--- config.mk ---
export PLATFORM = ihp-sg13g2
export DESIGN_NAME = arp_rx_parser_flat
export DESIGN_NICKNAME = d
export VERILOG_FILES = /design/src/rtl/arp_rx_parser_if.sv /design/src/rtl/arp_rx_parser.sv /design/src/flat_wrapper.sv
export SDC_FILE = /design/constraint.sdc
export NUM_CORES = 1
export LEC_CHECK = 0
export ABC_CLOCK_PERIOD_IN_PS = 16900
export BUFFER_PORTS_ARGS = -buffer_cell sg13g2_buf_2
export CAP_MARGIN = 5
export CORE_MARGIN = 25
export CORE_UTILIZATION = 61
export DETAILED_ROUTE_END_ITERATION = 10
export PLACE_DENSITY_LB_ADDON = 0.3
export SETUP_SLACK_MARGIN = 0.2
export SYNTH_ARGS = -nofsm -noshare
export SYNTH_HDL_FRONTEND = slang
export SYNTH_SLANG_ARGS = --single-unit
--- constraint.sdc ---
create_clock -name clock -period 16.9 [get_ports clock]
set_input_delay 0 -clock clock [delete_from_list [all_inputs] [get_ports clock]]
set_output_delay 0 -clock clock [all_outputs]
set_load 0.005 [all_outputs]
--- src/rtl/arp_rx_parser_if.sv ---
// ARP receive parser bus: payload word stream in, frame CRC verdict in,
// parsed packet out under ready/valid, plus the drop-reason pulse.
interface arp_rx_parser_if #(
  parameter int DW = 16
);
  logic          in_valid;
  logic          in_sof;
  logic          in_eof;
  logic [DW-1:0] in_data;
  logic          crc_valid;
  logic          crc_match;
  logic          out_valid;
  logic          out_ready;
  logic          out_is_reply;
  logic [47:0]   out_sha;
  logic [31:0]   out_spa;
  logic [47:0]   out_tha;
  logic [31:0]   out_tpa;
  logic          err_pulse;
  logic [2:0]    err_code;

  modport master (
    output in_valid, in_sof, in_eof, in_data, crc_valid, crc_match, out_ready,
    input  out_valid, out_is_reply, out_sha, out_spa, out_tha, out_tpa,
           err_pulse, err_code
  );

  modport slave (
    input  in_valid, in_sof, in_eof, in_data, crc_valid, crc_match, out_ready,
    output out_valid, out_is_reply, out_sha, out_spa, out_tha, out_tpa,
           err_pulse, err_code
  );
endinterface

--- src/rtl/arp_rx_parser.sv ---
// ARP receive parser: collects the 28-byte ARP payload (MSB-first words),
// checks the header, waits for the frame CRC verdict and holds the parsed
// packet until the consumer takes it. Drops are reported on err_pulse.
// Optional: define ARP_TPA_FILTER_EN to drop packets whose TPA is not local_ip.
module arp_rx_parser #(
  parameter int DW          = 16,
  parameter int CRC_TIMEOUT = 64
) (
  input  logic           clock,
  input  logic           reset,
  input  logic [31:0]    local_ip,
  arp_rx_parser_if.slave bus
);
  localparam int NW = 224 / DW;
  localparam int CW = $clog2(NW);
  localparam int TW = $clog2(CRC_TIMEOUT + 1);
  localparam logic [CW-1:0] LAST = CW'(NW - 1);
  localparam logic [TW-1:0] TMAX = TW'(CRC_TIMEOUT - 1);

  localparam logic [2:0] E_HDR   = 3'd1;
  localparam logic [2:0] E_SHORT = 3'd2;
  localparam logic [2:0] E_CRC   = 3'd3;
  localparam logic [2:0] E_TMO   = 3'd4;
  localparam logic [2:0] E_BUSY  = 3'd5;
  localparam logic [2:0] E_ABORT = 3'd6;
  localparam logic [2:0] E_TPA   = 3'd7;

  typedef enum logic [2:0] {IDLE, RECV, PAD, WAIT_CRC, HOLD, DROP} state_t;

  state_t        state_q, state_d;
  logic [CW-1:0] cnt_q, cnt_d;
  logic [TW-1:0] tmr_q, tmr_d;
  logic [223:0]  pkt_q, pkt_d;
  logic          out_valid_q, out_valid_d;
  logic [160:0]  out_q, out_d;            // {is_reply, sha, spa, tha, tpa}
  logic          err_pulse_q, err_pulse_d;
  logic [2:0]    err_code_q, err_code_d;

  logic          sof, start, drop;
  logic [2:0]    drop_code;
  logic [223:0]  pkt_shift;
  logic          hdr_ok, tpa_ok;

  assign sof = bus.in_valid & bus.in_sof;

  // Words shift in at the bottom; after NW words word 0 sits at [223 -: DW].
  assign pkt_shift = {pkt_q[223-DW:0], bus.in_data};

  // Header is judged on the completed packet, i.e. as the last word lands.
  assign hdr_ok = (pkt_shift[223:208] == 16'h0001) &&
                  (pkt_shift[207:192] == 16'h0800) &&
                  (pkt_shift[191:184] == 8'd6)     &&
                  (pkt_shift[183:176] == 8'd4)     &&
                  ((pkt_shift[175:160] == 16'd1) || (pkt_shift[175:160] == 16'd2));

`ifdef ARP_TPA_FILTER_EN
  assign tpa_ok = (pkt_q[31:0] == local_ip);
`else
  assign tpa_ok = 1'b1;
  logic unused_local_ip;
  assign unused_local_ip = ^local_ip;
`endif

  // Top word of the shift register only ever leaves through pkt_q itself.
  logic unused_pkt_top;
  assign unused_pkt_top = ^pkt_q[223 -: DW];

  // Next-state, capture and error decisions.
  always_comb begin
    state_d     = state_q;
    cnt_d       = cnt_q;
    tmr_d       = tmr_q;
    pkt_d       = pkt_q;
    out_valid_d = out_valid_q;
    out_d       = out_q;
    err_pulse_d = 1'b0;
    err_code_d  = err_code_q;
    start       = 1'b0;
    drop        = 1'b0;
    drop_code   = E_HDR;

    case (state_q)
      IDLE, DROP: begin
        if (sof) start = 1'b1;
        else     state_d = IDLE;
      end
      RECV: begin
        if (sof) begin
          start       = 1'b1;
          err_pulse_d = 1'b1;
          err_code_d  = E_ABORT;
        end else if (bus.in_valid) begin
          pkt_d = pkt_shift;
          cnt_d = cnt_q + 1'b1;
          if (cnt_q == LAST) begin
            if (!hdr_ok) begin
              drop = 1'b1; drop_code = E_HDR;
            end else if (bus.in_eof) begin
              state_d = WAIT_CRC;
              tmr_d   = '0;
            end else begin
              state_d = PAD;
            end
          end else if (bus.in_eof) begin
            drop = 1'b1; drop_code = E_SHORT;
          end
        end
      end
      PAD: begin
        if (sof) begin
          start       = 1'b1;
          err_pulse_d = 1'b1;
          err_code_d  = E_ABORT;
        end else if (bus.in_valid && bus.in_eof) begin
          state_d = WAIT_CRC;
          tmr_d   = '0;
        end
      end
      WAIT_CRC: begin
        if (sof) begin
          start       = 1'b1;
          err_pulse_d = 1'b1;
          err_code_d  = E_ABORT;
        end else if (bus.crc_valid) begin
          if (!bus.crc_match) begin
            drop = 1'b1; drop_code = E_CRC;
          end else if (!tpa_ok) begin
            drop = 1'b1; drop_code = E_TPA;
          end else begin
            state_d     = HOLD;
            out_valid_d = 1'b1;
            out_d       = {pkt_q[175:160] == 16'd2, pkt_q[159:0]};
          end
        end else if (tmr_q == TMAX) begin
          // Timer stops at TMAX: it is never incremented past it.
          drop = 1'b1; drop_code = E_TMO;
        end else begin
          tmr_d = tmr_q + 1'b1;
        end
      end
      HOLD: begin
        if (bus.out_ready) begin
          out_valid_d = 1'b0;
          state_d     = IDLE;
        end
        if (sof) begin
          err_pulse_d = 1'b1;
          err_code_d  = E_BUSY;
        end
      end
      default: state_d = IDLE;
    endcase

    // The sof word is always word 0 of a fresh packet; its in_eof is ignored
    // since a complete ARP payload spans at least seven words.
    if (start) begin
      pkt_d   = pkt_shift;
      cnt_d   = CW'(1);
      state_d = RECV;
    end
    if (drop) begin
      state_d     = DROP;
      err_pulse_d = 1'b1;
      err_code_d  = drop_code;
    end
  end

  // State and datapath registers.
  always_ff @(posedge clock or posedge reset) begin
    if (reset) begin
      state_q     <= IDLE;
      cnt_q       <= '0;
      tmr_q       <= '0;
      pkt_q       <= '0;
      out_valid_q <= 1'b0;
      out_q       <= '0;
      err_pulse_q <= 1'b0;
      err_code_q  <= '0;
    end else begin
      state_q     <= state_d;
      cnt_q       <= cnt_d;
      tmr_q       <= tmr_d;
      pkt_q       <= pkt_d;
      out_valid_q <= out_valid_d;
      out_q       <= out_d;
      err_pulse_q <= err_pulse_d;
      err_code_q  <= err_code_d;
    end
  end

  assign bus.out_valid    = out_valid_q;
  assign bus.out_is_reply = out_q[160];
  assign bus.out_sha      = out_q[159:112];
  assign bus.out_spa      = out_q[111:80];
  assign bus.out_tha      = out_q[79:32];
  assign bus.out_tpa      = out_q[31:0];
  assign bus.err_pulse    = err_pulse_q;
  assign bus.err_code     = err_code_q;
endmodule

--- src/flat_wrapper.sv ---
// flat-port wrapper written by rule: the top's interface ports become plain ports
module arp_rx_parser_flat 
#(
  parameter int DW          = 16,
  parameter int CRC_TIMEOUT = 64
)
  (clock, reset, local_ip, bus_in_valid, bus_in_sof, bus_in_eof, bus_in_data, bus_crc_valid, bus_crc_match, bus_out_ready, bus_out_valid, bus_out_is_reply, bus_out_sha, bus_out_spa, bus_out_tha, bus_out_tpa, bus_err_pulse, bus_err_code);
  arp_rx_parser_if #(.DW(DW)) bus_i ();
  input  logic clock;
  input  logic reset;
  input  logic [31:0] local_ip;
  input wire logic [$bits(bus_i.in_valid)-1:0] bus_in_valid;
  input wire logic [$bits(bus_i.in_sof)-1:0] bus_in_sof;
  input wire logic [$bits(bus_i.in_eof)-1:0] bus_in_eof;
  input wire logic [$bits(bus_i.in_data)-1:0] bus_in_data;
  input wire logic [$bits(bus_i.crc_valid)-1:0] bus_crc_valid;
  input wire logic [$bits(bus_i.crc_match)-1:0] bus_crc_match;
  input wire logic [$bits(bus_i.out_ready)-1:0] bus_out_ready;
  output wire logic [$bits(bus_i.out_valid)-1:0] bus_out_valid;
  output wire logic [$bits(bus_i.out_is_reply)-1:0] bus_out_is_reply;
  output wire logic [$bits(bus_i.out_sha)-1:0] bus_out_sha;
  output wire logic [$bits(bus_i.out_spa)-1:0] bus_out_spa;
  output wire logic [$bits(bus_i.out_tha)-1:0] bus_out_tha;
  output wire logic [$bits(bus_i.out_tpa)-1:0] bus_out_tpa;
  output wire logic [$bits(bus_i.err_pulse)-1:0] bus_err_pulse;
  output wire logic [$bits(bus_i.err_code)-1:0] bus_err_code;
  assign bus_i.in_valid = bus_in_valid;
  assign bus_i.in_sof = bus_in_sof;
  assign bus_i.in_eof = bus_in_eof;
  assign bus_i.in_data = bus_in_data;
  assign bus_i.crc_valid = bus_crc_valid;
  assign bus_i.crc_match = bus_crc_match;
  assign bus_i.out_ready = bus_out_ready;
  assign bus_out_valid = bus_i.out_valid;
  assign bus_out_is_reply = bus_i.out_is_reply;
  assign bus_out_sha = bus_i.out_sha;
  assign bus_out_spa = bus_i.out_spa;
  assign bus_out_tha = bus_i.out_tha;
  assign bus_out_tpa = bus_i.out_tpa;
  assign bus_err_pulse = bus_i.err_pulse;
  assign bus_err_code = bus_i.err_code;
  arp_rx_parser #(.DW(DW), .CRC_TIMEOUT(CRC_TIMEOUT)) u_core (.clock(clock), .reset(reset), .local_ip(local_ip), .bus(bus_i));
endmodule
--- ihp-sg13g2_excerpts/config.mk ---
# Some lines of ihp-sg13g2/config.mk
# A value set with ?= is a default, which the design's own settings replace.
export DONT_USE_CELLS += \
sg13g2_lgcp_1 \
sg13g2_sighold \
sg13g2_slgcp_1 \
sg13g2_dfrbp_2
export IO_PLACER_V ?= Metal2
export IO_PLACER_H ?= Metal3
export MIN_ROUTING_LAYER    ?= Metal2
export MAX_ROUTING_LAYER    ?= Metal5
--- ihp-sg13g2_excerpts/tech.lef ---
# Some lines of ihp-sg13g2/lef/sg13g2_tech.lef
LAYER Metal2
  TYPE ROUTING ;
  DIRECTION VERTICAL ;
  PITCH 0.48 ;
  WIDTH 0.20 ;
END Metal2
LAYER Metal3
  TYPE ROUTING ;
  DIRECTION HORIZONTAL ;
  PITCH 0.42 ;
  WIDTH 0.20 ;
END Metal3
LAYER Metal4
  TYPE ROUTING ;
  DIRECTION VERTICAL ;
  PITCH 0.48 ;
  WIDTH 0.20 ;
END Metal4
LAYER Metal5
  TYPE ROUTING ;
  DIRECTION HORIZONTAL ;
  PITCH 0.42 ;
  WIDTH 0.20 ;
END Metal5
# Some lines of ihp-sg13g2/lef/sg13g2_stdcell.lef
SITE CoreSite
  CLASS CORE ;
  SIZE 0.48 BY 3.78 ;
END CoreSite
--- ihp-sg13g2_excerpts/setRC.tcl ---
# Some lines of ihp-sg13g2/setRC.tcl
# Resistance in kohm and capacitance in pF, per um of wire. Final timing uses extracted values instead.
set_layer_rc -layer Metal2 -resistance 2.53519E-03 -capacitance 1.69121E-04
set_layer_rc -layer Metal3 -resistance 1.54329E-03 -capacitance 1.82832E-04
set_layer_rc -layer Metal4 -resistance 6.31424E-04 -capacitance 1.66454E-04
set_layer_rc -layer Metal5 -resistance 6.84051E-04 -capacitance 8.57431E-05
set_wire_rc -signal -resistance 2.07259E-03 -capacitance 1.73072E-04
set_wire_rc -clock -resistance 2.48603E-03 -capacitance 1.44812E-04
--- ihp-sg13g2_excerpts/cells.lib ---
/* Excerpt of the cell library that the flow read, with its values unchanged. It holds, for a
   selection of cell families, the type with the most instances after synthesis (run 1). It also
   covers part of the worst setup path after synthesis (run 1). Delay tables are given for some arcs
   of that path. Of an arc's conditions, only those that set its delay on the path are kept.
   Everything else is left out. */
/* ihp-sg13g2/lib/sg13g2_stdcell_typ_1p20V_25C.lib */
library (sg13g2_stdcell_typ_1p20V_25C) {
  delay_model : table_lookup;
  capacitive_load_unit (1,pf);
  leakage_power_unit : "1pW";
  time_unit : "1ns";
  voltage_unit : "1V";
  nom_temperature : 25;
  nom_voltage : 1.2;
  operating_conditions (sg13g2_stdcell_typ_1p20V_25C) {
    process : 1;
    temperature : 25;
    voltage : 1.2;
  }
  lu_table_template (TIMING_DELAY_7x7ds1) {
    variable_1 : input_net_transition;
    variable_2 : total_output_net_capacitance;
  }
  cell (sg13g2_a221oi_1) {
    area : 14.5152;
    pin (Y) {
      direction : "output";
      function : "!((A1*A2)+(B1*B2)+C1)";
      max_capacitance : 0.3;
      timing () {
        related_pin : "A1";
        timing_sense : negative_unate;
        timing_type : combinational;
        when : "(A2 * !B1 * !B2 * !C1)";
        cell_fall (TIMING_DELAY_7x7ds1) {
          index_1 ("0.0186, 0.0966, 0.174, 0.3294, 0.6408, 1.263, 2.5074");
          index_2 ("0.001, 0.0234, 0.039, 0.0648, 0.108, 0.18, 0.3");
          values ( \
            "0.0513112, 0.151401, 0.216943, 0.323935, 0.502083, 0.797444, 1.28912", \
            "0.0874307, 0.193523, 0.25923, 0.36619, 0.54412, 0.839857, 1.33134", \
            "0.111719, 0.232021, 0.300224, 0.408135, 0.586031, 0.881494, 1.37388", \
            "0.147314, 0.294523, 0.372509, 0.488092, 0.669152, 0.964636, 1.45568", \
            "0.197578, 0.389442, 0.485829, 0.623048, 0.824796, 1.13196, 1.62447", \
            "0.264848, 0.524419, 0.650969, 0.827479, 1.07415, 1.42764, 1.95458", \
            "0.351872, 0.70733, 0.880998, 1.11602, 1.44133, 1.88687, 2.51316" \
          );
        }
      }
    }
    pin (A1) {
      direction : "input";
      capacitance : 0.00296655;
    }
    pin (A2) {
      direction : "input";
      capacitance : 0.00300247;
    }
    pin (B1) {
      direction : "input";
      capacitance : 0.00292453;
    }
    pin (B2) {
      direction : "input";
      capacitance : 0.00302059;
    }
    pin (C1) {
      direction : "input";
      capacitance : 0.0028559;
    }
  }
  cell (sg13g2_buf_4) {
    area : 14.5152;
    cell_leakage_power : 337.354;
    pin (X) {
      direction : "output";
      function : "A";
      max_capacitance : 1.2;
    }
    pin (A) {
      direction : "input";
      capacitance : 0.00370215;
    }
  }
  cell (sg13g2_dfrbpq_1) {
    area : 48.9888;
    cell_leakage_power : 510.516;
    pin (Q) {
      direction : "output";
      function : "IQ";
      max_capacitance : 0.3;
    }
    pin (CLK) {
      direction : "input";
      capacitance : 0.00276968;
    }
    pin (D) {
      direction : "input";
      capacitance : 0.00141962;
    }
    pin (RESET_B) {
      direction : "input";
      capacitance : 0.00508666;
    }
    ff (IQ,IQN) {
      clear : "RESET_B'";
      clocked_on : "CLK";
      next_state : "D";
    }
  }
  cell (sg13g2_mux2_1) {
    area : 18.144;
    cell_leakage_power : 246.339;
    pin (X) {
      direction : "output";
      function : "(!S*A0)+(S*A1)";
      max_capacitance : 0.3;
    }
    pin (A0) {
      direction : "input";
      capacitance : 0.00278055;
    }
    pin (A1) {
      direction : "input";
      capacitance : 0.00288461;
    }
    pin (S) {
      direction : "input";
      capacitance : 0.00505031;
    }
  }
  cell (sg13g2_nand4_1) {
    area : 10.8864;
    pin (Y) {
      direction : "output";
      function : "!(A*B*C*D)";
      max_capacitance : 0.3;
      timing () {
        related_pin : "D";
        timing_sense : negative_unate;
        timing_type : combinational;
        cell_fall (TIMING_DELAY_7x7ds1) {
          index_1 ("0.0186, 0.0966, 0.174, 0.3294, 0.6408, 1.263, 2.5074");
          index_2 ("0.001, 0.0234, 0.039, 0.0648, 0.108, 0.18, 0.3");
          values ( \
            "0.0829563, 0.26089, 0.383439, 0.585524, 0.924268, 1.4886, 2.429", \
            "0.108794, 0.289985, 0.412895, 0.615797, 0.954387, 1.51909, 2.45905", \
            "0.1265, 0.313436, 0.436884, 0.639755, 0.978807, 1.54337, 2.48389", \
            "0.15249, 0.354015, 0.480567, 0.684932, 1.02435, 1.58912, 2.53059", \
            "0.187634, 0.422377, 0.557601, 0.77073, 1.11463, 1.68012, 2.62139", \
            "0.228723, 0.531543, 0.685669, 0.918641, 1.28188, 1.86062, 2.80524", \
            "0.284925, 0.693449, 0.885356, 1.15815, 1.56272, 2.18255, 3.1595" \
          );
        }
      }
    }
    pin (A) {
      direction : "input";
      capacitance : 0.00287103;
    }
    pin (B) {
      direction : "input";
      capacitance : 0.00301034;
    }
    pin (C) {
      direction : "input";
      capacitance : 0.00302907;
    }
    pin (D) {
      direction : "input";
      capacitance : 0.00299934;
    }
  }
  cell (sg13g2_nor2_1) {
    area : 7.2576;
    cell_leakage_power : 82.9235;
    pin (Y) {
      direction : "output";
      function : "!(A+B)";
      max_capacitance : 0.3;
    }
    pin (A) {
      direction : "input";
      capacitance : 0.00304068;
    }
    pin (B) {
      direction : "input";
      capacitance : 0.00291906;
    }
  }
  cell (sg13g2_o21ai_1) {
    area : 9.072;
    cell_leakage_power : 126.64;
    pin (Y) {
      direction : "output";
      function : "!((A1+A2)*B1)";
      max_capacitance : 0.3;
    }
    pin (A1) {
      direction : "input";
      capacitance : 0.00337155;
    }
    pin (A2) {
      direction : "input";
      capacitance : 0.0033406;
    }
    pin (B1) {
      direction : "input";
      capacitance : 0.00320963;
    }
  }
}
======== After elaboration in Yosys (flattened, before gate mapping) ========
Index checks and enable logic that the tools add are counted.
cells by class
  reduce and logical (&&, ||, !) cells .... 22
  multipliers ............................. 0
  div/mod/pow operators ................... 0
  bitwise gates (word level) .............. 2
  shifts and indexed selects .............. 0
  add/sub/neg operators ................... 2
  equal/unequal tests ..................... 41
  magnitude comparators ................... 0
  mux-type cells .......................... 66
operators by type and width
  kind                  count
  $mux 208              4
  $mux 7                10
  $mux 3                22
  $eq 16x1->1 const B   2
  $eq 16x2->1 const B   2
  $ne 2x2->1 const B    11
  $reduce_and 11->1     2
  $pmux 7 s3            1
  $mux 1                18
  $eq 16x12->1 const B  1
  $eq 8x3->1 const B    2
  $mux 4                4
  $ne 4x2->1 const B    4
  $ne 4x4->1 const B    4
  $pmux 3 s5            1
  $ne 4x1->1 const B    3
  $pmux 3 s2            2
  $add 7x1->7 const B   1
  $eq 7x6->1 const B    1
  $eq 3x2->1 const B    2
  $eq 3x3->1 const B    2
  $ne 2x1->1 const B    3
  $ne 3x1->1 const B    2
  $reduce_and 3->1      2
  other kinds (18)      27
storage, ports and cells
  output and inout port bits .............. 166
  memories kept ........................... 0
  logic and storage cells ................. 141
  RAM bits ................................ 0
  input port bits ......................... 56
  ROM bits ................................ 0
  flip-flop bits (word level) ............. 388
  latch bits .............................. 0

======== Logic depth before layout (Yosys ltp) ========
Gate-level depths: netlist (run 1).
  depth in word-level cells ............... 12
  depth in mapped cells ................... 10
  mapped depth without buffers ............ 6

======== Least setup slack after synthesis (run 1) ========
OpenSTA, ideal clock, no wires.
  kind .................................... register -> register
  from .................................... register u_core.pkt_q[188]
  to ...................................... register u_core.err_code_q[0] (netlist: u_core.bus.err_code[0])
  setup slack ............................. 15698 ps
  arrival ................................. 1082 ps
  cell stages (with the launch flop) ...... 7
  period minus slack after synthesis ...... 1202 ps
  setup time .............................. 119 ps
  path buffers ............................ 0
  required time ........................... 16781 ps
  path through ............................ dfrbpq_1 -> nor4_2 -> nand4_1 -> or4_1 -> a221oi_1 -> a221oi_1 -> a21o_1
between the ends
  word-level cells in the longest chain between the ends .. 12
  elaborated cells on any way between the ends .. 15
  classes of those cells .................. 3 x eq/ne; 6 x mux; 6 x reduce/logical
ends and longest elaborated chain
  element                                                                  RTL line              RTL
  from (decl)                                                              arp_rx_parser.sv:33   logic [223:0] pkt_q, pkt_d;
  from (signal assigned)                                                   arp_rx_parser.sv:183  pkt_q <= pkt_d;
  $eq 16x12->1 *                                                           arp_rx_parser.sv:51   (pkt_shift[207:192] == 16'h0800) &&
  $logic_and 1x1->1 *                                                      arp_rx_parser.sv:50   assign hdr_ok = (pkt_shift[223:208] == 16'h0001) &&
  $logic_and 1x1->1 *                                                      arp_rx_parser.sv:51
  $logic_and 1x1->1 *                                                      arp_rx_parser.sv:52   (pkt_shift[191:184] == 8'd6) &&
  $logic_and 1x1->1 *                                                      arp_rx_parser.sv:53   (pkt_shift[183:176] == 8'd4) &&
  $mux 1 *                                                                 arp_rx_parser.sv:96   if (!hdr_ok) begin
  $mux 1 *                                                                 arp_rx_parser.sv:95   if (cnt_q == LAST) begin
  $mux 1 *                                                                 arp_rx_parser.sv:92   end else if (bus.in_valid) begin
  $mux 1 *                                                                 arp_rx_parser.sv:88   if (sof) begin
  $pmux 1 s2 *                                                             arp_rx_parser.sv:82   case (state_q)
  $ne 3x1->1 (no source line) / $reduce_bool 3->1 (equally long branches)  -
  $reduce_and 3->1 (no source line)                                        -
  to (signal assigned)                                                     arp_rx_parser.sv:187  err_code_q <= err_code_d;
  to (decl)                                                                arp_rx_parser.sv:37   logic [2:0] err_code_q, err_code_d;
Mark *: on every way between the ends. The rest lies on a longest branch, timed or not.
A chain may end at the register's enable or synchronous reset.

======== Worst setup path in the final report (run 1) ========
  from .................................... register u_core.state_q[0]
  to ...................................... register u_core.out_q[13]
between the ends
  word-level cells in the longest chain between the ends .. 2
ends and longest elaborated chain
  element                            RTL line              RTL
  from (decl)                        arp_rx_parser.sv:30   state_t state_q, state_d;
  from (signal assigned)             arp_rx_parser.sv:180  state_q <= state_d;
  $eq 3x2->1                         arp_rx_parser.sv:82
  $reduce_and 4->1 (no source line)  -
  to (signal assigned)               arp_rx_parser.sv:185  out_q <= out_d;
  to (decl)                          arp_rx_parser.sv:35   logic [160:0] out_q, out_d;
Every way passes these cells.

======== The excerpt's cells in the synthesized netlist (run 1) ========
cells by type
  cell              count  total area (µm²)
  dfrbpq_1          388    19007.7
  mux2_1            365    6622.6
  buf_4             34     493.5
  nor2_1            19     137.9
  o21ai_1           18     163.3
  nand4_1           7      76.2
  a221oi_1          4      58.1
  other types (28)  132    1542.1
  total             967    28101.3

======== Slew, load and delay along the worst setup path after synthesis (run 1) ========
OpenSTA, ideal clock, no wires.
start of the path
  kind .................................... register -> register
  launch clock arrival .................... 0.0000 ns
arc by arc
  cell      arc     edges       input transition (ns)  fanout  output load (pF)  arc delay (ns)
  dfrbpq_1  CLK->Q  rise->fall  0.0000                 3       0.0114            0.1708
  nor4_2    A->Y    fall->rise  0.0443                 1       0.0031            0.1323
  nand4_1   D->Y    rise->fall  0.0911                 2       0.0082            0.1651
  or4_1     B->X    fall->fall  0.1281                 1       0.0030            0.2237
  a221oi_1  A1->Y   fall->rise  0.0427                 2       0.0060            0.1607
  a221oi_1  A1->Y   rise->fall  0.1452                 1       0.0026            0.1107
  a21o_1    B1->X   fall->fall  0.0853                 1       0.0014            0.1191
at the end point
  arrival ................................. 1.0824 ns
  required time ........................... 16.7808 ns
  setup slack ............................. 15.6985 ns

==> results by group, run 1 <==
Run status
  • Status: complete, no violations

Final layout
  • Commonest cells after routing, fill and taps aside: dfrbpq_1 (388), mux2_1 (365), buf_2 (189)
  • Final net count: 1,367
  • Final Cell Area: 0.0330 mm^2
  • Commonest non-fill, non-tap cell in the layout: dfrbpq_1
  • Synth-to-Final Area Change: 17.5%
  • Layout cell share with drive strength beyond 1: 0.209
  • Utilization after layout: 0.728
  • Diodes inserted: 0

Clocking
  • Clk slew on worst S/H paths: 0.02 ns
  • CTS buffer count: 58
  • Root buffer cell: buf_8
  • Clk Latency, worst-skew pair: 0.33 ns
  • CTS tree: built
  • CTS max path bufs: 3
  • Post-CTS sizing: 0
  • Number of H-tree levels: 3
  • Sink Count: 388

Timing
  • Max-fanout violation count: 0
  • Max Transition Viols Final: 0
  • Final setup viols: 0
  • Crit path time final: 2.78 ns
  • Max Freq: 360 MHz
  • Worst Tran Pin Value: 0.348 ns
  • Final Skew: 0.00612 ns
  • Fin Setup TNS: 0 ns
  • Final Cycle Share: 0.165
  • Final hold viol count: 0
  • RSZ-0062 raised after global routing: no
  • Hold WS: 0.0389 ns
  • Max-slew headroom: 0.861

Global routing
  • Initial antenna violation count: 0
  • GRT Util Overall: 0.0866
  • Remaining global-route overflow: 0
  • Vias in the first global route: 9,314
  • Global-route wire length before repair: 70,200 um
  • Pin count of the biggest net entering global routing: 9

Setup path
  • WS Path Type: flip-flop to flip-flop
  • Critical Path AT: 2.99 ns
  • Required @ worst endpoint: 17.11 ns
  • Crit Path Max Fanout: 8
  • Startpoint types: flip-flop
  • CP Capture Type: flip-flop

Detailed routing
  • Vias per inst: 6.45
  • Initial DRC count: 502
  • DR pass1 iterations: 4
  • DRC viols: 0
  • Routed len/inst: 35.2 um
  • Routed Metal4 length: 635 um
  • Antenna Nets Post-Route: 0
  • Top sig layer: Metal4
  • Routed Wire Length: 46,300 um
  • Metal3 wire length: 19,700 um
  • Via count: 8,493
  • WL Metal2: 26,000 um

Floorplanning
  • FP Rows: 56
  • Tap cells: 0
  • Die Y-Extent: 265 um
  • Die width: 265 um
  • Die area: 0.0700 mm^2
  • Starting Density: 0.620
  • Ports: 222
  • Core ar.: 0.0453 mm^2

Synthesis
  • Main synth FF type: dfrbpq_1
  • Post-Syn Instances: 967
  • Synthesized area: 0.0281 mm^2
  • Share of the synthesized area in the top cell type: 0.676
  • Yosys warnings: 1
  • Netlist cell types: 35
  • Sequential area share after synthesis: 0.676
  • Synth area leader: dfrbpq_1
  • Synthesized Nets: 1,023
  • Yosys reg bits: 388
  • Avg Cell Area, Syn: 29.1 um^2
  • Synth top area cells: dfrbpq_1 (68%), mux2_1 (24%), buf_4 (1.8%), buf_8 (1.0%), o21ai_1 (0.58%)

Run
  • Max cap viols: 0

Min path
  • Min-Delay Path Class: primary input to flip-flop

Power and ir drop
  • Power Dens Cells: 101 mW/mm^2
  • Static leakage: 1070 nW
  • VDD IR max: 1.86 mV

Placement
  • Area after DPL: 0.0299 mm^2
  • RePlAce Congestion: 0.512
  • DP HPWL: 35,500 um
  • Port Buffers: 189
[per-stage QoR]
step	setup WS [ns]	power, mW	instances
global placement	14.13	2.54	1231
floorplan	10.16	2.35	967
finish	14.12	3.33	1317
CTS	14.13	3.35	1317
global route	13.92	3.45	1317
detailed placement	14.13	2.57	1231
[logic make-up (layout without fill, tap and decap cells)]
group,after synthesis,in the layout,share of synthesized area
mux,367,367,0.237
simple gates,96,96,0.0351
flops,388,388,0.676
buf+inv,65,415,0.0316
xor+xnor,6,6,0.00310
compound gates,45,45,0.0167
[report_power, final]
part	internal (mW)	switching [mW]	total, mW
Combinational	0.359	0.198	0.557
Sequential	1.79	0.201	1.99
Clock	0.517	0.257	0.775
Total	2.67	0.655	3.33
[final cells by class]
type,count,area [um^2]
clock buffer,65,2750
clock inverter,1,10.9
fill,1664,12300
inverter,16,87.1
multi-input combinational,514,8210
sequential,388,19000
timing repair buffer,333,2940
[critical path, cell delays in order (launching register included)]
cell	delay, ns
dfrbpq_1	0.19
buf_1	0.16
nand3b_1	0.32
nor2_2	0.14
and3_2	0.26
buf_1	0.22
buf_1	0.21
buf_1	0.18
buf_1	0.24
buf_1	0.26
buf_1	0.26
mux2_1	0.21
[repair_timing]
action	4_1_cts	5_1_grt
setup endpoints to repair	0	0
setup buffers	0	0
hold endpoints to repair	20	0
hold buffers	20	0
[layer usage]
metal,vias up,GRT usage
Metal1,4467,-
Metal2,3944,0.221
Metal3,82,0.133
Metal4,0,0.00161
Metal5,-,0
[path summary, 6_finish.rpt]
path	slack, ns	start	endpoint	cells past startpoint
hold / removal	0.04	bus_in_valid	u_core.cnt_q[2]$_DFFE_PP0P_	4
setup / recovery	14.12	u_core.state_q[0]$_DFFE_PP0P_	u_core.out_q[13]$_DFFE_PP0P_	11
setup reg to reg	14.12	u_core.state_q[0]$_DFFE_PP0P_	u_core.out_q[13]$_DFFE_PP0P_	11
hold reg to reg	0.27	u_core.tmr_q[6]$_DFFE_PP0P_	u_core.tmr_q[6]$_DFFE_PP0P_	2
max in group asynchronous	15.40	reset	u_core.pkt_q[77]$_DFFE_PP0P_	9
min in group asynchronous	0.18	reset	u_core.pkt_q[119]$_DFFE_PP0P_	3
[Yosys cell counts (7+ instances only)]
cell	n
dfrbpq_1	388
nand2b_1	8
nand4_1	7
nor2b_1	9
nand2_1	9
o21ai_1	18
buf_8	12
nor4_2	7
mux2_1	365
nor2_1	19
buf_4	34
nor4_1	9
a21oi_1	13
inv_1	16
[registers in the layout, indices dropped and copies added (netlist names)]
signal	flops
u_core.bus.out_valid	1
u_core.bus.err_pulse	1
u_core.cnt_q	4
u_core.bus.err_code	3
u_core.tmr_q	7
u_core.pkt_q	208
u_core.out_q	161
u_core.state_q	3
Power figures use the tool's default switching activity.
==> run 2, diff against run 1 <==
--- a/config.mk
+++ b/config.mk
@@ -5,11 +5,11 @@
 export SDC_FILE = /design/constraint.sdc
 export NUM_CORES = 1
 export LEC_CHECK = 0
-export ABC_CLOCK_PERIOD_IN_PS = 16900
+export ABC_CLOCK_PERIOD_IN_PS = 2700
 export BUFFER_PORTS_ARGS = -buffer_cell sg13g2_buf_2
 export CAP_MARGIN = 5
 export CORE_MARGIN = 25
-export CORE_UTILIZATION = 61
+export CORE_UTILIZATION = 56
 export DETAILED_ROUTE_END_ITERATION = 10
 export PLACE_DENSITY_LB_ADDON = 0.3
 export SETUP_SLACK_MARGIN = 0.2
==> constraint.sdc (replaced) <==
create_clock -name clock -period 2.7 [get_ports clock]
set_input_delay 0 -clock clock [delete_from_list [all_inputs] [get_ports clock]]
set_output_delay 0 -clock clock [all_outputs]
set_load 0.005 [all_outputs]
==> run 2 against run 1 <==
Net effect: clock-buffer cell count stayed put; die area is 7.2% higher; power grew to 6.3 times the previous value; worst hold slack better by 0.0016 ns; global-route usage is 0.53 points lower; critical path depth is 4 lower; fmax is 46% higher; cell area is 0.36% higher; combinational power grew to 6.3 times the previous value.
==> results by group, run 2 (synthesis gave the netlist of run 1 again) <==
Run status
  • Status: complete, no violations (unchanged)

Placement
  • DP HPWL: 36,600 um (was 35,500 um)
  • Port Buffers: 189 (unchanged)
  • RePlAce Congestion: 0.519 (was 0.512)

Floorplanning
  • Die area: 0.0751 mm^2 (was 0.0700 mm^2)
  • Core ar.: 0.0489 mm^2 (was 0.0453 mm^2)
  • FP Rows: 58 (was 56)
  • Ports: 222 (unchanged)
  • Die width: 274 um (was 265 um)
  • Die Y-Extent: 274 um (was 265 um)
  • Tap cells: 0 (unchanged)
  • Starting Density: 0.574 (was 0.620)

Global routing
  • Vias in the first global route: 9,450 (was 9,314)
  • Pin count of the biggest net entering global routing: 9 (unchanged)
  • Initial antenna violation count: 0 (unchanged)
  • Remaining global-route overflow: 0 (unchanged)
  • Global-route wire length before repair: 72,100 um (was 70,200 um)
  • GRT Util Overall: 0.0813 (was 0.0866)

Clocking
  • CTS max path bufs: 3 (unchanged)
  • CTS buffer count: 58 (unchanged)
  • Clk slew on worst S/H paths: 0.03 ns (was 0.02 ns)
  • Number of H-tree levels: 3 (unchanged)
  • Sink Count: 388 (unchanged)
  • Post-CTS sizing: 0 (unchanged)
  • CTS tree: built (unchanged)
  • Root buffer cell: buf_8 (unchanged)
  • Clk Latency, worst-skew pair: 0.33 ns (about the same)

Timing
  • Fin Setup TNS: 0 ns (unchanged)
  • Max-fanout violation count: 0 (unchanged)
  • Worst Tran Pin Value: 0.350 ns (was 0.348 ns)
  • Max-slew headroom: 0.860 (was 0.861)
  • Final hold viol count: 0 (unchanged)
  • Final setup viols: 0 (unchanged)
  • Final Cycle Share: 0.706 (was 0.165)
  • RSZ-0062 raised after global routing: no (unchanged)
  • Final Skew: 0.0102 ns (was 0.00612 ns)
  • Max Freq: 525 MHz (was 360 MHz)
  • Crit path time final: 1.91 ns (was 2.78 ns)
  • Max Transition Viols Final: 0 (unchanged)

Detailed routing
  • WL Metal2: 26,200 um (was 26,000 um)
  • Routed Metal4 length: 288 um (was 635 um)
  • Via count: 8,532 (was 8,493)
  • Vias per inst: 6.43 (was 6.45)
  • Routed Wire Length: 47,600 um (was 46,300 um)
  • DR pass1 iterations: 4 (unchanged)
  • Antenna Nets Post-Route: 0 (unchanged)
  • Routed len/inst: 35.9 um (was 35.2 um)
  • Initial DRC count: 442 (was 502)
  • Metal3 wire length: 21,200 um (was 19,700 um)
  • DRC viols: 0 (unchanged)

Power and ir drop
  • Power Dens Cells: 630 mW/mm^2 (was 101 mW/mm^2)
  • Post-layout power: 20.9 mW (was 3.33 mW)
  • VDD IR max: 9.46 mV (was 1.86 mV)
  • Static leakage: 1280 nW (was 1070 nW)

Min path
  • Min-Delay Path Class: primary input to asynchronous set/reset pin (was primary input to flip-flop)

Final layout
  • Largest Register: u_core.pkt_q (unchanged)
  • Area occupied by registers: 0.0190 mm^2 (unchanged)
  • Final net count: 1,377 (was 1,367)
  • Top flop regs: u_core.pkt_q x208, u_core.out_q x161, u_core.tmr_q x7 (unchanged)
  • Multi-input gate area: 0.00821 mm^2 (unchanged)
  • Number of flip-flops under the largest register name: 208 (unchanged)
  • Synth-to-Final Area Change: 17.9% (was 17.5%)
  • Layout cell share with drive strength beyond 1: 0.216 (was 0.209)
  • Diodes inserted: 0 (unchanged)
  • Commonest cells after routing, fill and taps aside: dfrbpq_1 (388), mux2_1 (365), buf_2 (198) (was dfrbpq_1 (388), mux2_1 (365), buf_2 (189))
  • # fillers: 1,989 (was 1,664)
  • Commonest non-fill, non-tap cell in the layout: dfrbpq_1 (unchanged)

Run
  • Max cap viols: 0 (unchanged)

Setup path
  • CP Capture Type: flip-flop (unchanged)
  • Cells on worst reg2reg path: 7 (was 11)
  • R2R Setup Slk: 0.79 ns (was 14.12 ns)
  • WS Path Type: flip-flop to flip-flop (unchanged)
  • Required @ worst endpoint: 2.91 ns (was 17.11 ns)
  • Crit Path Max Fanout: 8 (unchanged)
  • Reg-to-Reg Start: u_core.state_q[1]$_DFFE_PP0P_ (was u_core.state_q[0]$_DFFE_PP0P_)
  • R2R Path End: u_core.out_q[150]$_DFFE_PP0P_ (was u_core.out_q[13]$_DFFE_PP0P_)
  • Startpoint types: flip-flop (unchanged)
  • Critical Path AT: 2.11 ns (was 2.99 ns)
==> run 2: cell count changes in the layout (fill, tap and decap cells not counted) <==
| cell | previous run | this run |
|---|---|---|
| dlygate4sd3_1 | 20 | 19 |
| buf_8 | 9 | 11 |
| inv_1 | 16 | 15 |
| inv_4 | 1 | 2 |
| buf_2 | 189 | 198 |
==> run 2: power breakdown <==
| part | total (mW) | switching (mW) | internal (mW) |
|---|---|---|---|
| Clock | 4.86 | 1.62 | 3.24 |
| Sequential | 12.5 | 1.26 | 11.2 |
| Combinational | 3.51 | 1.24 | 2.27 |
| Total | 20.9 | 4.13 | 16.7 |
==> run 2: metal layers <==
layer | part of all wire | track usage
Metal4 | 0.0060 | 0
Metal5 | 0 | 0
Metal2 | 0.55 | 0.204
Metal3 | 0.44 | 0.129
==> run 2: what timing repair did <==
item	in CTS	in global routing
hold endpoints to repair	19	0
setup buffers	0	0
endpoints found under the setup margin	0	0
hold buffers	19	0
==> run 2: critical path, stage by stage, from the launching register on <==
cell      delay, ns
dfrbpq_1       0.25
nand3b_1       0.32
nor2_2         0.14
and3_2         0.25
buf_1          0.18
buf_1          0.23
buf_1          0.22
mux2_1         0.20
==> run 2: how the worst max path moves through the flow <==
stage	slack, ns	from	end	depth (start not counted)
final	0.79	u_core.state_q[1]$_DFFE_PP0P_	u_core.out_q[150]$_DFFE_PP0P_	7
after CTS	0.79	u_core.state_q[1]$_DFFE_PP0P_	u_core.out_q[111]$_DFFE_PP0P_	7
after global routing	0.67	u_core.state_q[1]$_DFFE_PP0P_	u_core.out_q[152]$_DFFE_PP0P_	7
after global placement	0.85	u_core.state_q[1]$_DFFE_PP0P_	u_core.out_q[135]$_DFFE_PP0P_	7
after detailed placement	0.82	u_core.state_q[1]$_DFFE_PP0P_	u_core.out_q[150]$_DFFE_PP0P_	7
after floorplan	0.82	reset	u_core.bus.err_code[0]$_DFFE_PP0P_	1
==> run 2: cell type report <==
cell class / instances / area share
sequential: 388 / 0.574
timing repair buffer: 343 / 0.0922
multi-input combinational: 514 / 0.248
inverter: 16 / 0.00279
clock inverter: 1 / 0.000329
clock buffer: 65 / 0.0831
==> run 2: per-stage QoR <==
stage	setup slack, ns	hold WS [ns]	std cells	utilization	cell area (um^2)
global placement	0.853	0.152	1242	0.614	30100
finish	0.795	0.0405	1327	0.677	33100
floorplan	0.815	0.0722	967	-	28100
detailed placement	0.816	0.151	1242	0.614	30100
CTS	0.794	0.00973	1327	0.677	33100
global route	0.674	0.0115	1327	0.677	33100
==> run 3, diff against run 2 <==
--- a/config.mk
+++ b/config.mk
@@ -5,11 +5,11 @@
 export SDC_FILE = /design/constraint.sdc
 export NUM_CORES = 1
 export LEC_CHECK = 0
-export ABC_CLOCK_PERIOD_IN_PS = 2700
+export ABC_CLOCK_PERIOD_IN_PS = 1500
 export BUFFER_PORTS_ARGS = -buffer_cell sg13g2_buf_2
 export CAP_MARGIN = 5
 export CORE_MARGIN = 25
-export CORE_UTILIZATION = 56
+export CORE_UTILIZATION = 51
 export DETAILED_ROUTE_END_ITERATION = 10
 export PLACE_DENSITY_LB_ADDON = 0.3
 export SETUP_SLACK_MARGIN = 0.2
==> constraint.sdc (replaced) <==
create_clock -name clock -period 1.5 [get_ports clock]
set_input_delay 0 -clock clock [delete_from_list [all_inputs] [get_ports clock]]
set_output_delay 0 -clock clock [all_outputs]
set_load 0.005 [all_outputs]
==> run 3 against run 2 <==
Net effect: worst setup slack lost 0.67 ns; clock skew shrank 0.0024 ns; global-route usage shrank 0.34 points; core utilization shrank 4.0 points; register-to-register slack lost 0.67 ns; final cell count grew 3.9%; power grew 83%; largest cell class unchanged.
==> results by group, run 3 (synthesis gave the netlist of run 1 again) <==
Clocking
  • Number of H-tree levels: 3 (unchanged)
  • CTS max path bufs: 3 (unchanged)
  • CTS buffer count: 58 (unchanged)
  • Root buffer cell: buf_8 (unchanged)
  • CTS tree: built (unchanged)
  • Clk Latency, worst-skew pair: 0.33 ns (about the same)
  • Clk slew on worst S/H paths: 0.03 ns (about the same)
  • Sink Count: 388 (unchanged)

Setup path
  • Required @ worst endpoint: 1.70 ns (was 2.91 ns)
  • Crit Path Max Fanout: 4 (was 8)
  • Startpoint types: flip-flop (unchanged)
  • Critical Path AT: 1.58 ns (was 2.11 ns)
  • WS Path Type: flip-flop to flip-flop (unchanged)
  • CP Capture Type: flip-flop (unchanged)

Power and ir drop
  • Power Dens Cells: 1110 mW/mm^2 (was 630 mW/mm^2)
  • VDD IR max: 12.8 mV (was 9.46 mV)
  • Static leakage: 1550 nW (was 1280 nW)

Detailed routing
  • DR pass1 iterations: 4 (unchanged)
  • Initial DRC count: 378 (was 442)
  • Antenna Nets Post-Route: 0 (unchanged)
  • Routed Wire Length: 49,100 um (was 47,600 um)
  • Via count: 8,688 (was 8,532)
  • Routed len/inst: 35.6 um (was 35.9 um)
  • Vias per inst: 6.30 (was 6.43)
  • DRC viols: 0 (unchanged)

Final layout
  • Diodes inserted: 0 (unchanged)
  • Final net count: 1,429 (was 1,377)
  • Largest Register: u_core.pkt_q (unchanged)
  • Synth-to-Final Area Change: 22.5% (was 17.9%)
  • Layout cell share with drive strength beyond 1: 0.273 (was 0.216)
  • Commonest cells after routing, fill and taps aside: dfrbpq_1 (378), mux2_1 (365), buf_2 (224) (was dfrbpq_1 (388), mux2_1 (365), buf_2 (198))
  • Commonest non-fill, non-tap cell in the layout: dfrbpq_1 (unchanged)
  • Number of flip-flops under the largest register name: 208 (unchanged)
  • Top flop regs: u_core.pkt_q x208, u_core.out_q x161, u_core.tmr_q x7 (unchanged)

Min path
  • Min-Delay Path Class: primary input to asynchronous set/reset pin (unchanged)

Global routing
  • Initial antenna violation count: 0 (unchanged)
  • Remaining global-route overflow: 0 (unchanged)
  • GRT Util Overall: 0.0779 (was 0.0813)
  • Vias in the first global route: 9,772 (was 9,450)
  • Pin count of the biggest net entering global routing: 9 (unchanged)
  • Global-route wire length before repair: 73,600 um (was 72,100 um)

Floorplanning
  • FP Rows: 61 (was 58)
  • Die area: 0.0811 mm^2 (was 0.0751 mm^2)
  • Core ar.: 0.0540 mm^2 (was 0.0489 mm^2)
  • Die Y-Extent: 285 um (was 274 um)
  • Starting Density: 0.520 (was 0.574)
  • Ports: 222 (unchanged)
  • Tap cells: 0 (unchanged)
  • Die width: 285 um (was 274 um)

Placement
  • DP HPWL: 37,400 um (was 36,600 um)
  • Port Buffers: 189 (unchanged)
  • RePlAce Congestion: 0.525 (was 0.519)
  • Placement Setup Slack: 0.0541 ns (was 0.816 ns)

Timing
  • Max-slew headroom: 0.902 (was 0.860)
  • Worst Tran Pin Value: 0.245 ns (was 0.350 ns)
  • Final WS setup: 0.123 ns (was 0.795 ns)
  • Fin Setup TNS: 0 ns (unchanged)
  • Final hold viol count: 0 (unchanged)
  • Final Skew: 0.00782 ns (was 0.0102 ns)
  • Crit path time final: 1.38 ns (was 1.91 ns)
  • Max Transition Viols Final: 0 (unchanged)
  • RSZ-0062 raised after global routing: yes (was no)
  • Final setup viols: 0 (unchanged)
  • Max Freq: 726 MHz (was 525 MHz)
  • Final Cycle Share: 0.918 (was 0.706)
  • Max-fanout violation count: 0 (unchanged)

Run
  • Max cap viols: 0 (unchanged)

Run status
  • Status: complete, no violations (unchanged)
[run 3: worst max-delay path: stages (launching register included)]
cell,delay [ns]
dfrbpq_2,0.19
nor4_2,0.13
nand4_1,0.12
buf_2,0.12
nor4_2,0.17
nand4_1,0.22
a21oi_2,0.19
o21ai_1,0.10
[run 3: worst paths after layout]
kind,start,to,slack (ns),depth (start not counted)
worst max-delay path,u_core.pkt_q[185]$_DFFE_PP0P_,u_core.tmr_q[1]$_DFFE_PP0P_,0.12,7
worst min-delay path,reset,u_core.pkt_q[188]$_DFFE_PP0P_,0.04,3
worst max register to register,u_core.pkt_q[185]$_DFFE_PP0P_,u_core.tmr_q[1]$_DFFE_PP0P_,0.12,7
worst min register to register,u_core.tmr_q[6]$_DFFE_PP0P_,u_core.tmr_q[6]$_DFFE_PP0P_,0.27,2
max in group asynchronous,reset,u_core.pkt_q[15]$_DFFE_PP0P_,0.96,5
min in group clock,bus_in_valid,u_core.state_q[1]$_DFFE_PP0P_,0.07,5
[run 3: metal layers]
metal	wire length (um)	GRT usage	vias to the layer above
Metal1	-	-	4590
Metal2	27000	0.193	4036
Metal3	21600	0.125	62
Metal4	457	0	0
Metal5	0	0	-
[run 3: final cells by class]
| cell class | count | area, um^2 |
|---|---|---|
| fill | 2334 | 19600 |
| sequential | 388 | 19000 |
| multi-input combinational | 514 | 8290 |
| timing repair buffer | 395 | 4240 |
| clock buffer | 65 | 2750 |
| inverter | 16 | 102 |
| clock inverter | 1 | 10.9 |
[run 3: where the power goes]
group	internal [mW]	total (mW)	switching, mW
Clock	5.83	8.76	2.93
Sequential	20.2	22.4	2.19
Combinational	4.48	6.97	2.49
Total	30.5	38.1	7.61
[run 3: repair_timing]
item                                    in CTS  in global routing
gates resized for setup                     33                 52
pin swaps                                   19                 17
setup buffers                               11                 10
endpoints found under the setup margin     270                271
hold endpoints to repair                    21                  0
hold buffers                                20                  0
[run 3: per-stage QoR]
stage	util	hold WS (ns)	cells	power, mW	instance area (um^2)
floorplan	-	0.0722	967	26.2	28100
global placement	0.567	0.147	1272	29.2	30600
detailed placement	0.567	0.148	1272	29.3	30600
CTS	0.629	0.0267	1369	38.3	34000
global route	0.637	0.0353	1379	39.7	34400
finish	0.637	0.0449	1379	38.1	34400
